--- src/rtl/uart_load_ctrl.sv ---
// Command sequencer behind the serial receiver of the SAD processor.
// Parses load frames (cmd, len_h, len_l, payload..., xor checksum) into the
// reference or search-window buffer, and turns a start command into a
// single-cycle launch pulse for the SAD core.
module uart_load_ctrl #(
   parameter int ADDR_W  = 16,
   parameter int TIMEOUT = 65535
) (
   input  logic              clk,
   input  logic              rst,
   input  logic [7:0]        rx_data,
   input  logic              rx_ready,
   input  logic              proc_busy,
   output logic              mem_we,
   output logic              mem_sel,
   output logic [ADDR_W-1:0] mem_addr,
   output logic [7:0]        mem_wdata,
   output logic              proc_start,
   output logic              busy,
   output logic              done,
   output logic              err,
   output logic [1:0]        err_code
);

   typedef enum logic [2:0] {IDLE, LEN_H, LEN_L, DATA, CHK} state_t;

   // Last idle count that is still tolerated; a byte arriving here wins.
   localparam logic [15:0] TO_LAST = 16'(TIMEOUT - 1);

   state_t            state, stateNext;
   logic [7:0]        lenHi, lenHiNext;
   logic [15:0]       remCnt, remNext;
   logic [ADDR_W-1:0] addrPtr, addrNext;
   logic [7:0]        xorAcc, xorNext;
   logic [15:0]       idleCnt, idleNext;

   logic              weNext, selNext, startNext, busyNext, doneNext, errNext;
   logic [ADDR_W-1:0] maddrNext;
   logic [7:0]        wdataNext;
   logic [1:0]        codeNext;
   logic [15:0]       lenFull;

   assign lenFull = {lenHi, rx_data};

   // Next-state and next-output decode for every received byte or timeout.
   always_comb begin
      stateNext = state;
      lenHiNext = lenHi;
      remNext   = remCnt;
      addrNext  = addrPtr;
      xorNext   = xorAcc;
      idleNext  = (rx_ready || state == IDLE) ? 16'd0 : idleCnt + 16'd1;
      weNext    = 1'b0;
      selNext   = mem_sel;
      maddrNext = mem_addr;
      wdataNext = mem_wdata;
      startNext = 1'b0;
      doneNext  = 1'b0;
      errNext   = 1'b0;
      codeNext  = err_code;

      if (rx_ready) begin
         case (state)
            IDLE: begin
               if (rx_data == 8'hA0 || rx_data == 8'hA1) begin
                  selNext   = rx_data[0];
                  codeNext  = 2'd0;
                  addrNext  = '0;
                  xorNext   = 8'd0;
                  stateNext = LEN_H;
               end else if (rx_data == 8'hB0) begin
                  if (!proc_busy) begin
                     startNext = 1'b1;
                     codeNext  = 2'd0;
                  end else begin
                     errNext  = 1'b1;
                     codeNext = 2'd3;
                  end
               end else begin
                  errNext  = 1'b1;
                  codeNext = 2'd1;
               end
            end
            LEN_H: begin
               lenHiNext = rx_data;
               stateNext = LEN_L;
            end
            LEN_L: begin
               remNext   = lenFull;
               stateNext = (lenFull == 16'd0) ? CHK : DATA;
            end
            DATA: begin
               // Write goes out at the current pointer; pointer moves on after.
               weNext    = 1'b1;
               maddrNext = addrPtr;
               wdataNext = rx_data;
               xorNext   = xorAcc ^ rx_data;
               addrNext  = addrPtr + ADDR_W'(1);
               remNext   = remCnt - 16'd1;
               if (remCnt == 16'd1) stateNext = CHK;
            end
            CHK: begin
               if (rx_data == xorAcc) begin
                  doneNext = 1'b1;
               end else begin
                  errNext  = 1'b1;
                  codeNext = 2'd2;
               end
               stateNext = IDLE;
            end
            default: stateNext = IDLE;
         endcase
      end else if (state != IDLE && idleCnt == TO_LAST) begin
         errNext   = 1'b1;
         codeNext  = 2'd3;
         stateNext = IDLE;
      end

      busyNext = (stateNext != IDLE);
   end

   // State, frame bookkeeping and registered outputs; reset aborts any frame.
   always_ff @(posedge clk or posedge rst) begin
      if (rst) begin
         state      <= IDLE;
         lenHi      <= 8'd0;
         remCnt     <= 16'd0;
         addrPtr    <= '0;
         xorAcc     <= 8'd0;
         idleCnt    <= 16'd0;
         mem_we     <= 1'b0;
         mem_sel    <= 1'b0;
         mem_addr   <= '0;
         mem_wdata  <= 8'd0;
         proc_start <= 1'b0;
         busy       <= 1'b0;
         done       <= 1'b0;
         err        <= 1'b0;
         err_code   <= 2'd0;
      end else begin
         state      <= stateNext;
         lenHi      <= lenHiNext;
         remCnt     <= remNext;
         addrPtr    <= addrNext;
         xorAcc     <= xorNext;
         idleCnt    <= idleNext;
         mem_we     <= weNext;
         mem_sel    <= selNext;
         mem_addr   <= maddrNext;
         mem_wdata  <= wdataNext;
         proc_start <= startNext;
         busy       <= busyNext;
         done       <= doneNext;
         err        <= errNext;
         err_code   <= codeNext;
      end
   end

endmodule

--- config.mk ---
export PLATFORM = asap7
export DESIGN_NAME = uart_load_ctrl
export DESIGN_NICKNAME = d
export VERILOG_FILES = /design/src/rtl/uart_load_ctrl.sv
export SDC_FILE = /design/constraint.sdc
export NUM_CORES = 1
export LEC_CHECK = 0
export ABC_AREA = 1
export BUFFER_PORTS_ARGS = -buffer_cell BUFx4_ASAP7_75t_R
export CAP_MARGIN = 15
export CORE_MARGIN = 2
export CORE_UTILIZATION = 50
export CORNER = BC
export DETAILED_ROUTE_END_ITERATION = 8
export PLACE_DENSITY = 0.72
export SETUP_SLACK_MARGIN = 15.0
export SYNTH_ARGS = -nofsm -noshare
export SYNTH_HDL_FRONTEND = slang
export SYNTH_SLANG_ARGS = --single-unit
export TNS_END_PERCENT = 1
--- constraint.sdc ---
# times in ps, capacitances in fF
create_clock -name clk -period 230 [get_ports clk]
set_input_delay 57.5 -clock clk [delete_from_list [all_inputs] [get_ports clk]]
set_output_delay 57.5 -clock clk [all_outputs]
set_load 10 [all_outputs]
== Word-level counts from Yosys, hierarchy flattened ==
Cells that the tools add are included.

* Register bits: 99
* Input bits: 12

* $add $sub $neg: 3
* Equal/unequal tests: 13
* Mux-type cells: 36
* Bitwise operators: 1
* Reductions and logical operators: 16

{| class="wikitable"
|+ Operators by type and width
! operator !! number
|-
| $pmux 16 s2 || 2
|-
| $add 16x1->16 const B || 2
|-
| $mux 16 || 2
|-
| $eq 8x8->1 const B || 3
|-
| $eq 16x1->1 const B || 1
|-
| $eq 16x16->1 const B || 1
|-
| $logic_not 16->1 || 1
|-
| $mux 1 || 16
|-
| $pmux 8 s2 || 1
|-
| $sub 16x1->16 const B || 1
|-
| $mux 3 || 5
|-
| $mux 2 || 6
|-
| $pmux 3 s4 || 1
|-
| $reduce_and 3->1 || 3
|-
| $eq 8x8->1 || 1
|-
| $mux 8 || 1
|-
| $xor 8x8->8 || 1
|-
| $eq 3x2->1 const B || 2
|-
| $reduce_and 2->1 || 3
|-
| $reduce_bool 2->1 || 3
|-
| $reduce_bool 3->1 || 2
|-
| $pmux 2 s2 || 1
|-
| $eq 3x1->1 const B || 1
|-
| $eq 3x3->1 const B || 1
|-
| 7 further kinds || 8
|}

== Depth between registers and ports, before layout ==
Gate-level depths: netlist of run 1.

* Word-level depth: 6
* Gate-level depth with buffers: 10

== Worst setup path before layout of run 1 ==
OpenSTA, ideal clock, no wires.

* Path type: input port to flip-flop
* From: in rx_data[1]
* To: reg addrPtr[2]
* Library setup time: 14.7 ps
* Data arrival time: 198.2 ps
* Required time: 215.3 ps
* Slack: 17.1 ps
* Cell stages on the path: 8
* Buffers on the path: 2
* Path through: BUFx2 -> NOR3x1 -> NAND2x1 -> OR4x1 -> BUFx3 -> INVx1 -> NOR2x1 -> OA21x2

* Longest elaborated chain between the ends: 4
* Elaborated cells on any way between the ends: 5
* Those cells by class: 3 x eq/ne; 2 x reduce/logical

{| class="wikitable"
|+ Ends and longest elaborated chain
! element !! RTL line !! RTL
|-
| start: declaration || 11 || <nowiki>input logic [7:0] rx_data,</nowiki>
|-
| $eq 8x8->1 || 65 || <nowiki>if (rx_data == 8'hA0 || rx_data == 8'hA1) begin</nowiki>
|-
| $logic_or 1x1->1 (*) || 65 ||
|-
| $ne 2x1->1 (no source line) (*) || - ||
|-
| $reduce_and 3->1 (no source line) (*) || - ||
|-
| end signal: assignment || 144 || <nowiki>addrPtr <= addrNext;</nowiki>
|-
| end: declaration || 33 || <nowiki>logic [ADDR_W-1:0] addrPtr, addrNext;</nowiki>
|}

Every way passes the cells marked *; elsewhere a longest branch is shown, timed or not.
A chain may end at the register's enable or synchronous reset.

== Worst setup path after layout of run 1 ==
* From: reg state[1]
* To: reg addrPtr[15]

* Longest elaborated chain between the ends: 3
* Elaborated cells on any way between the ends: 6
* Those cells by class: 2 x eq/ne; 1 x mux; 3 x reduce/logical

{| class="wikitable"
|+ Ends and longest elaborated chain
! element !! RTL line !! RTL
|-
| start: declaration || 30 || <nowiki>state_t state, stateNext;</nowiki>
|-
| start signal: assignment || 141 || <nowiki>state <= stateNext;</nowiki>
|-
| $logic_not 3->1 / $eq 3x2->1 (equally long branches) || 63 || <nowiki>case (state)</nowiki>
|-
| $ne 2x1->1 (no source line) / $reduce_bool 2->1 (equally long branches) || - ||
|-
| $reduce_and 3->1 (no source line) || - ||
|}

Parallel ways exist; a longest one is shown, timed or not.

==> impl_metrics.json, run 1 <==
{
  "pwr-share-seq_pct": 34.8,
  "power_density_nw_per_um2": 30280,
  "synth_top_area_share_pct": 45.76,
  "final_common_cell": "INVx1",
  "viasPerCell": 6.488,
  "maxCapViolations": 0,
  "final_cell_mix": "INVx1, DFFASRHQNx1, TIEHIx1",
  "hold_path_depth": 3,
  "initial_utilization_pct": 51.82,
  "holdWs_ps": 28.00,
  "cts_buffers": 9,
  "synth_cell_type_count": 36,
  "htreeDepth": 3,
  "power.leakage_nw": 46.59,
  "ys_top_cells_by_area": "DFFASRHQNx1, NOR2x1, NAND2x1, AO21x1, INVx1",
  "r2r_end": "addrPtr[15]",
  "ant_nets": 0,
  "end_kind": "register",
  "fillers": 817,
  "synth-async-reset-ratio_pct": 100.0,
  "grt_max_degree": 100,
  "worst_pin_slew_ps": 188.5,
  "worstPathMaxFanout": 30,
  "clk_path_buf_depth": 2,
  "post-route-util_pct": 60.92,
  "fmax_ghz": 4.736,
  "switchingPower_w": 0.001303,
  "worstPathRequired_ps": 266,
  "area_delta_synth_final_pct": 17.58,
  "num_rows": 46,
  "r2r-start": "state[1]",
  "drive_gt1_share_pct": 20.23,
  "critPathKind": "reg -> reg",
  "peakVddDrop_mv": 7.765,
  "track_usage_pct": 6.938,
  "clk_pin_slew_worst_paths_ps": 19,
  "finalSetupTns_ps": 0,
  "drc": 0,
  "clock-root-buffer": "BUFx4",
  "die_area_um2": 282.5,
  "hold_path_end": "proc_start",
  "period_needed_ps": 211.2,
  "postSynthAreaPerCell_um2": 0.1358,
  "grt_overflow": 0,
  "die_w_um": 16.81,
  "grt_pass1_wl_um": 2570,
  "power_frac_comb_pct": 53.2,
  "maxSlewViolCount": 0,
  "routedWlPerCell_um": 1.839,
  "p_clk_share_pct": 12.1,
  "hold_path.startpoint": "proc_busy",
  "internal-power_w": 0.001617,
  "hold_class": "in -> reg",
  "arrival_ps": 247,
  "final_nets": 780,
  "drt-initial-drc-count": 161,
  "wirelength_um": 1587,
  "cts_tree": "done",
  "switching_share_pct": 44.62,
  "gp_congestion": 0.5708,
  "synth_area_um2": 82.01,
  "fp.dieH_um": 16.81,
  "synthCells": 604,
  "synth_warnings": 1,
  "yosysSeqAreaShare_pct": 45.76,
  "setup_viol": 0,
  "grt_pass1_vias": 5324,
  "clock_latency_ps": 50,
  "synthFlopType": "DFFASRHQNx1",
  "port_buffers": 43,
  "rsz0062_at_grt": "yes",
  "hold_viol": 0,
  "reg2reg_depth": 9,
  "finalNonFillerCells": 863,
  "status": "completed",
  "relSlewSlack_pct": 41.09,
  "final.period_utilization_pct": 91.81,
  "core-area_um2": 158.3,
  "synth_top_area_cell": "DFFASRHQNx1",
  "dp.cells": 839,
  "drt_first_pass_iters": 4,
  "place_hpwl_um": 1194,
  "diodes": 0,
  "clock_sinks": 99,
  "synth_seq_cells": 99,
  "rrSetupSlack_ps": 19,
  "io_pins": 44,
  "skew_ps": 4.031,
  "vias": 5599,
  "start_kind": "register"
}
==> state kept, by name, indices dropped and copies added, names as in the netlist, 3 cells and up <==
name,cells
addrPtr,16
state,3
xorAcc,8
mem_wdata,8
remCnt,16
mem_addr,16
lenHi,8
idleCnt,16
==> stage by stage <==
stage	area (um^2)	setup slack, ps	power (W)
4_1_cts	95.62	15.07	0.002907
2_1_floorplan	86.31	17.10	0.002271
3_3_place_gp	93.92	9.161	0.002542
3_5_place_dp	93.92	6.737	0.002557
5_1_grt	96.43	11.97	0.003021
6_report	96.43	18.83	0.002920
==> power groups by stage <==
stage | logic, W | registers, W | clock network [W]
final | 0.00155 | 0.00102 | 0.000353
after global routing | 0.00162 | 0.00103 | 0.000377
after CTS | 0.00154 | 0.00101 | 0.000356
after detailed placement | 0.00153 | 0.00103 | 0
after floorplan | 0.00125 | 0.00102 | 0
after global placement | 0.00152 | 0.00103 | 0
==> kinds of logic (layout without fill, tap and decap cells) <==
kind of cell,after synthesis,after routing,synth area share [%]
other,1,99,0.05333
and+or+nand+nor,226,226,26.44
buffers and inverters,130,199,8.231
AOI/OAI and AO/OA,140,140,17.96
xor gates and xnor gates,8,8,1.564
DFF,99,99,45.76
==> metal layers <==
layer	vias to the layer above	share of wire (%)	track usage [%]	wire, um
M1	2148	-	-	-
M3	286	52	14.30	818
M6	0	0	0	0
M7	-	0	0	0
M5	0	3.2	2.160	51
M4	48	8.6	2.330	137
M2	3117	36	14.93	579
==> synth_stat cells, types with 2 or more instances <==
cell / number
OA21x2: 15
AND2x2: 20
NOR2x1: 70
NAND2x2: 5
DFFASRHQNx1: 99
NAND3x1: 10
AOI21x1: 25
XOR2x2: 3
OR2x2: 4
BUFx2: 13
OR4x1: 3
AOI22x1: 2
OAI21x1: 23
OAI22x1: 5
BUFx3: 6
INVx2: 3
OR3x1: 2
AO32x1: 8
BUFx6f: 3
NOR2x2: 3
INVx1: 103
NOR3x1: 4
AO21x1: 58
AO22x1: 3
NAND2x1: 59
XNOR2x2: 5
AND3x1: 41
==> worst max-delay path: stages (launching register included) <==
cell and delay (ps):
DFFASRHQNx1 60, NOR2x2 17, NAND2x2 19, NOR2x2 17, INVx4 10, BUFx10 23, AOI21x1 12, NAND2x1 15
NOR3x1 12, NOR2x1 9
==> layout make-up <==
cell class / instances / area [um^2] / area share (%)
Multi-Input combinational cell: 374 / 37.75 / 39.14
Sequential cell: 99 / 37.53 / 38.92
Timing Repair Buffer: 77 / 7.771 / 8.059
Inverter: 108 / 4.855 / 5.035
Tie cell: 99 / 4.330 / 4.490
Tap cell: 92 / 2.683 / 2.782
Clock buffer: 13 / 1.414 / 1.467
Clock inverter: 1 / 0.1021 / 0.1058
==> worst max path at each step <==
stage             endpoint  depth (start not counted)  slack [ps]  startpoint
6_report       addrPtr[15]                          9          19    state[1]
5_1_grt        addrPtr[15]                          9          12    state[1]
3_5_place_dp   addrPtr[11]                         11           7  rx_data[2]
2_1_floorplan   addrPtr[2]                          8          17  rx_data[1]
3_3_place_gp   addrPtr[11]                         11           9  rx_data[2]
4_1_cts        idleCnt[14]                          9          15  idleCnt[2]
==> what timing repair did <==
action,in CTS,in global routing
endpoints found under the setup margin,1,3
cloned,0,0
setup buffers,2,8
pin swaps,0,3
hold buffers,0,0
gates resized for setup,0,2
No activity file was read; power rests on OpenSTA's default activity.
==> run 2: changes to the inputs <==
Settings changed: CTS_BUF_LIST from default to BUFx2_ASAP7_75t_R.
==> run 2 against run 1 <==
  * Total power fell by 2.1%
  * Combinational power barely moved
  * First-iteration DRC count fell by 16%
  * Critical path depth fell by 1
  * Non-clock buffer count rose by 2
  * Clock power fell by 22%
  * Worst hold slack got worse by 9.7 ps
  * Routed wire length barely moved
  * Flip-flop and latch count did not move
  * Register-to-register slack barely moved
  * Sequential power barely moved
  * Cell count rose by 0.23%
  * Highest routed layer unchanged
==> impl_metrics.json, run 2 (synthesis results as in run 1) <==
{
  "status": "completed",
  "grt_max_degree": 100,
  "worstPathMaxFanout": 24,
  "arrival_ps": 247,
  "grt_pass1_wl_um": 2561,
  "power.leakage_nw": 46.40,
  "routed-wl-m4_um": 129,
  "initial_utilization_pct": 51.82,
  "worst_pin_slew_ps": 233.2,
  "end_kind": "register",
  "critPathKind": "reg -> reg",
  "setup_viol": 0,
  "hold_class": "in -> async",
  "peakVddDrop_mv": 7.512,
  "viasPerCell": 6.475,
  "drive_gt1_share_pct": 20.44,
  "final_cell_mix": "INVx1, DFFASRHQNx1, TIEHIx1",
  "routedWlPerCell_um": 1.836,
  "final.period_utilization_pct": 91.81,
  "cts_buffers": 9,
  "post-route-util_pct": 60.80,
  "clock_latency_ps": 51,
  "finalNonFillerCells": 865,
  "setup_slack_ps": 18.84,
  "relSlewSlack_pct": 27.13,
  "ant_nets": 0,
  "drt-initial-drc-count": 136,
  "area_delta_synth_final_pct": 17.33,
  "cts_tree": "done",
  "worstPathRequired_ps": 266,
  "start_kind": "register",
  "die_area_um2": 282.5,
  "die_w_um": 16.81,
  "hold_viol": 0,
  "wirelength_um": 1588,
  "clock_sinks": 99,
  "diodes": 0,
  "fp.dieH_um": 16.81,
  "gp_congestion": 0.5708,
  "wl_m2_um": 584,
  "clk_pin_slew_worst_paths_ps": 33,
  "final_common_cell": "INVx1",
  "vias": 5601,
  "power.total_w": 0.002858,
  "period_needed_ps": 211.2,
  "power_density_nw_per_um2": 29700,
  "core-area_um2": 158.3,
  "skew_ps": 5.705,
  "maxSlewViolCount": 0,
  "ctsHoldBuffers": 0,
  "io_pins": 44,
  "port_buffers": 43,
  "grt_overflow": 0,
  "final_nets": 782,
  "clk_path_buf_depth": 2,
  "fmax_ghz": 4.736,
  "clock-root-buffer": "BUFx2",
  "wl_m3_um": 822,
  "rrSetupSlack_ps": 19,
  "rsz0062_at_grt": "yes",
  "finalSetupTns_ps": 0,
  "maxCapViolations": 0,
  "num_rows": 46,
  "place_hpwl_um": 1194,
  "dp.cells": 839,
  "dp_slack_ps": 6.737,
  "grt_pass1_vias": 5322,
  "htreeDepth": 3,
  "drt_first_pass_iters": 4,
  "drc": 0,
  "track_usage_pct": 6.896,
  "highest_layer": "M5"
}
-- run 2: cell count changes in the layout (fill, tap and decap cells not counted), sizes merged --
cell  delta
INV      +2
-- run 2: final timing paths --
kind,endpoint,from,cells after the start
worst max-delay path,mem_addr[9],state[2],8
worst min-delay path,idleCnt[4],rst,3
worst max register to register,mem_addr[9],state[2],8
worst min register to register,xorAcc[5],xorAcc[5],1
max in group asynchronous,mem_addr[11],rst,3
min in group clk,proc_start,proc_busy,3
-- run 2: routing by layer --
metal,vias to the layer above,global-route usage (%)
M7,-,0
M6,0,0
M5,0,2.231
M4,46,1.942
M3,269,14.47
M2,3134,14.81
M1,2152,-
-- run 2: layout make-up --
class | count | area [um^2]
fillers | 824 | 62.05
multi-input cells | 374 | 37.75
flip-flops and latches | 99 | 37.53
repair buffers | 79 | 8.063
inverters | 108 | 4.855
tie cells | 99 | 4.330
well taps | 92 | 2.683
clock buffers | 11 | 0.8019
clock inverters | 3 | 0.2187
-- run 2: power breakdown --
part	leakage, nW	total (W)	internal (W)	switching [W]
registers	11.0	0.00102	0.000849	0.000166
clock network	0.625	0.000275	0.0000705	0.000205
logic	34.8	0.00157	0.000632	0.000935
-- run 2: metrics by stage --
step	cell area [um^2]	hold WS [ps]
finish	96.23	18.35
global route	96.23	19.89
CTS	95.27	22.46
detailed placement	93.92	39.07
global placement	93.92	38.48
floorplan	86.31	37.63
-- run 2: worst max-delay path, stage by stage, from the launching register on --
cell and delay [ps]:
DFFASRHQNx1 52, BUFx3 19, NAND2x1 10, BUFx3 17, NOR2x1 13, BUFx6f 21
BUFx6f 22, AND3x1 19, AO21x1 13
-- run 2: repair_timing --
action / CTS / global route
gates resized for setup: 0 / 2
pin swaps: 0 / 4
setup buffers: 3 / 9
endpoints found under the setup margin: 3 / 6
==> run 3: changes to the inputs <==
Settings changed: CAP_MARGIN 15 to default, CORE_MARGIN 2 to default.
==> run 3 against run 2 <==
  * Final area increased by 1.2%
  * Utilization decreased by 0.55 points
  * Total power increased by 1.2%
  * Clock skew increased by 0.43 ps
  * Register-to-register slack got worse by 3 ps
  * Non-clock buffer count increased by 10
  * Setup slack got worse by 3.3 ps
  * Combinational power about the same
  * Critical path type unchanged
  * Largest cell class unchanged
  * Largest power group unchanged
==> impl_metrics.json, run 3 (synthesis results as in run 1) <==
{
  "final_nets": 792,
  "switchingPower_w": 0.001330,
  "clk_path_buf_depth": 2,
  "die_area_um2": 219.2,
  "ant_nets": 0,
  "hold_viol": 0,
  "power_density_nw_per_um2": 29690,
  "path_cells": "INVx3 -> NOR2x2 -> NAND2x2 -> NOR2x2 -> INVx4 -> BUFx10 -> AOI21x1 -> NAND2x1 -> NOR3x1 -> NOR2x1",
  "vias": 5661,
  "die_w_um": 14.81,
  "status": "completed",
  "period_needed_ps": 214.5,
  "setup_slack_ps": 15.51,
  "ctsHoldBuffers": 0,
  "cp_slowest_stage_delay_ps": 54,
  "htreeDepth": 3,
  "diodes": 0,
  "maxCapViolations": 0,
  "rsz0062_at_grt": "yes",
  "drc": 0,
  "power.leakage_nw": 47.15,
  "fillers": 859,
  "fmax_ghz": 4.662,
  "gp_congestion": 0.5590,
  "clock_latency_ps": 53,
  "worstPathMaxFanout": 30,
  "track_usage_pct": 9.075,
  "wirelength_um": 1552,
  "wl_m3_um": 805,
  "finalSetupTns_ps": 0,
  "relSlewSlack_pct": 72.11,
  "dp.cells": 844,
  "clk_pin_slew_worst_paths_ps": 36,
  "setup_viol": 0,
  "fp.dieH_um": 14.81,
  "pwr-share-seq_pct": 35.0,
  "wl_m2_um": 582,
  "io_pins": 44,
  "critPathKind": "reg -> reg",
  "grt_max_degree": 39,
  "clock-root-buffer": "BUFx2",
  "initial_utilization_pct": 50.71,
  "routed-wl-m4_um": 123,
  "clock_sinks": 99,
  "maxSlewViolCount": 0,
  "grt_pass1_vias": 5333,
  "hold_class": "in -> async",
  "start_kind": "register",
  "port_buffers": 43,
  "power_frac_comb_pct": 54.5,
  "worstPathRequired_ps": 269,
  "peakVddDrop_mv": 6.843,
  "crit_path_top_delay_cell": "DFFASRHQNx1",
  "final_common_cell": "INVx1",
  "finalNonFillerCells": 879,
  "switching_share_pct": 45.99,
  "p_clk_share_pct": 10.5,
  "crit_top_cell": "NOR2x2",
  "dp_slack_ps": 8.112,
  "worst_pin_slew_ps": 89.24,
  "area_delta_synth_final_pct": 18.79,
  "cts_tree": "done",
  "arrival_ps": 253,
  "final_cell_mix": "INVx1, DFFASRHQNx1, TIEHIx1",
  "cts_buffers": 9,
  "place_hpwl_um": 1167,
  "core-area_um2": 161.7,
  "drive_gt1_share_pct": 21.91,
  "viasPerCell": 6.440,
  "grt_pass1_wl_um": 2526,
  "highest_layer": "M5",
  "internal-power_w": 0.001562,
  "routedWlPerCell_um": 1.766,
  "final.period_utilization_pct": 93.26,
  "skew_ps": 6.135,
  "grt_overflow": 0,
  "drt_first_pass_iters": 3,
  "holdWs_ps": 18.81,
  "drt-initial-drc-count": 169,
  "end_kind": "register",
  "num_rows": 47
}
run 3: changes by cell type in the layout (fill, tap and decap cells not counted), sizes merged:
cell / delta
CKINVDC: +1
BUF: +9
INV: +2
run 3: per-layer routing:
layer | track usage [%] | vias to the layer above
M2 | 20.78 | 3161
M6 | 0 | 0
M5 | 2.575 | 0
M3 | 18.92 | 281
M4 | 1.920 | 45
M7 | 0 | -
M1 | - | 2174
run 3: final timing paths:
path / startpoint / end / slack (ps) / cells after the start
worst max-delay path: state[2] / addrPtr[15] / 16 / 10
max in group asynchronous: rst / remCnt[14] / 148 / 3
worst min-delay path: rst / xorAcc[6] / 19 / 2
worst min register to register: xorAcc[7] / xorAcc[7] / 39 / 1
min in group clk: proc_busy / proc_start / 24 / 3
worst max register to register: state[2] / addrPtr[15] / 16 / 10
run 3: area by class of cell:
class | instances | area [um^2] | share of cell area (%)
inverters | 108 | 4.884 | 5.013
multi-input cells | 374 | 37.75 | 38.75
repair buffers | 89 | 8.763 | 8.994
flip-flops and latches | 99 | 37.53 | 38.52
well taps | 94 | 2.741 | 2.814
clock inverters | 6 | 0.6998 | 0.7183
clock buffers | 10 | 0.7290 | 0.7483
tie cells | 99 | 4.330 | 4.445
run 3: timing repair:
| item | CTS | global route |
|---|---|---|
| setup buffers | 2 | 17 |
| resized for setup | 0 | 4 |
| pin swaps | 0 | 11 |
| endpoints found under the setup margin | 5 | 16 |
run 3: metrics by stage:
step	cell area [um^2]	util (%)	total power [W]
detailed placement	94.13	58.20	0.002547
global route	97.42	60.24	0.002990
finish	97.42	60.24	0.002893
floorplan	86.31	-	0.002271
global placement	94.13	58.20	0.002532
CTS	95.73	59.20	0.002849
run 3: power groups by stage:
stage / logic [W] / registers [W] / clock network, W
after global routing: 0.00163 / 0.00103 / 0.000327
after detailed placement: 0.00151 / 0.00104 / 0
after CTS: 0.00153 / 0.00101 / 0.000309
after floorplan: 0.00125 / 0.00102 / 0
after global placement: 0.00150 / 0.00103 / 0
final: 0.00158 / 0.00101 / 0.000304
run 3: critical path, delay by kind of cell, from the launching register on:
family,cells,cell delay [ps]
AO/OA/AOI/OAI,1,12
buffers and inverters,3,40
AND/OR/NAND/NOR,6,78
flip-flops,1,54
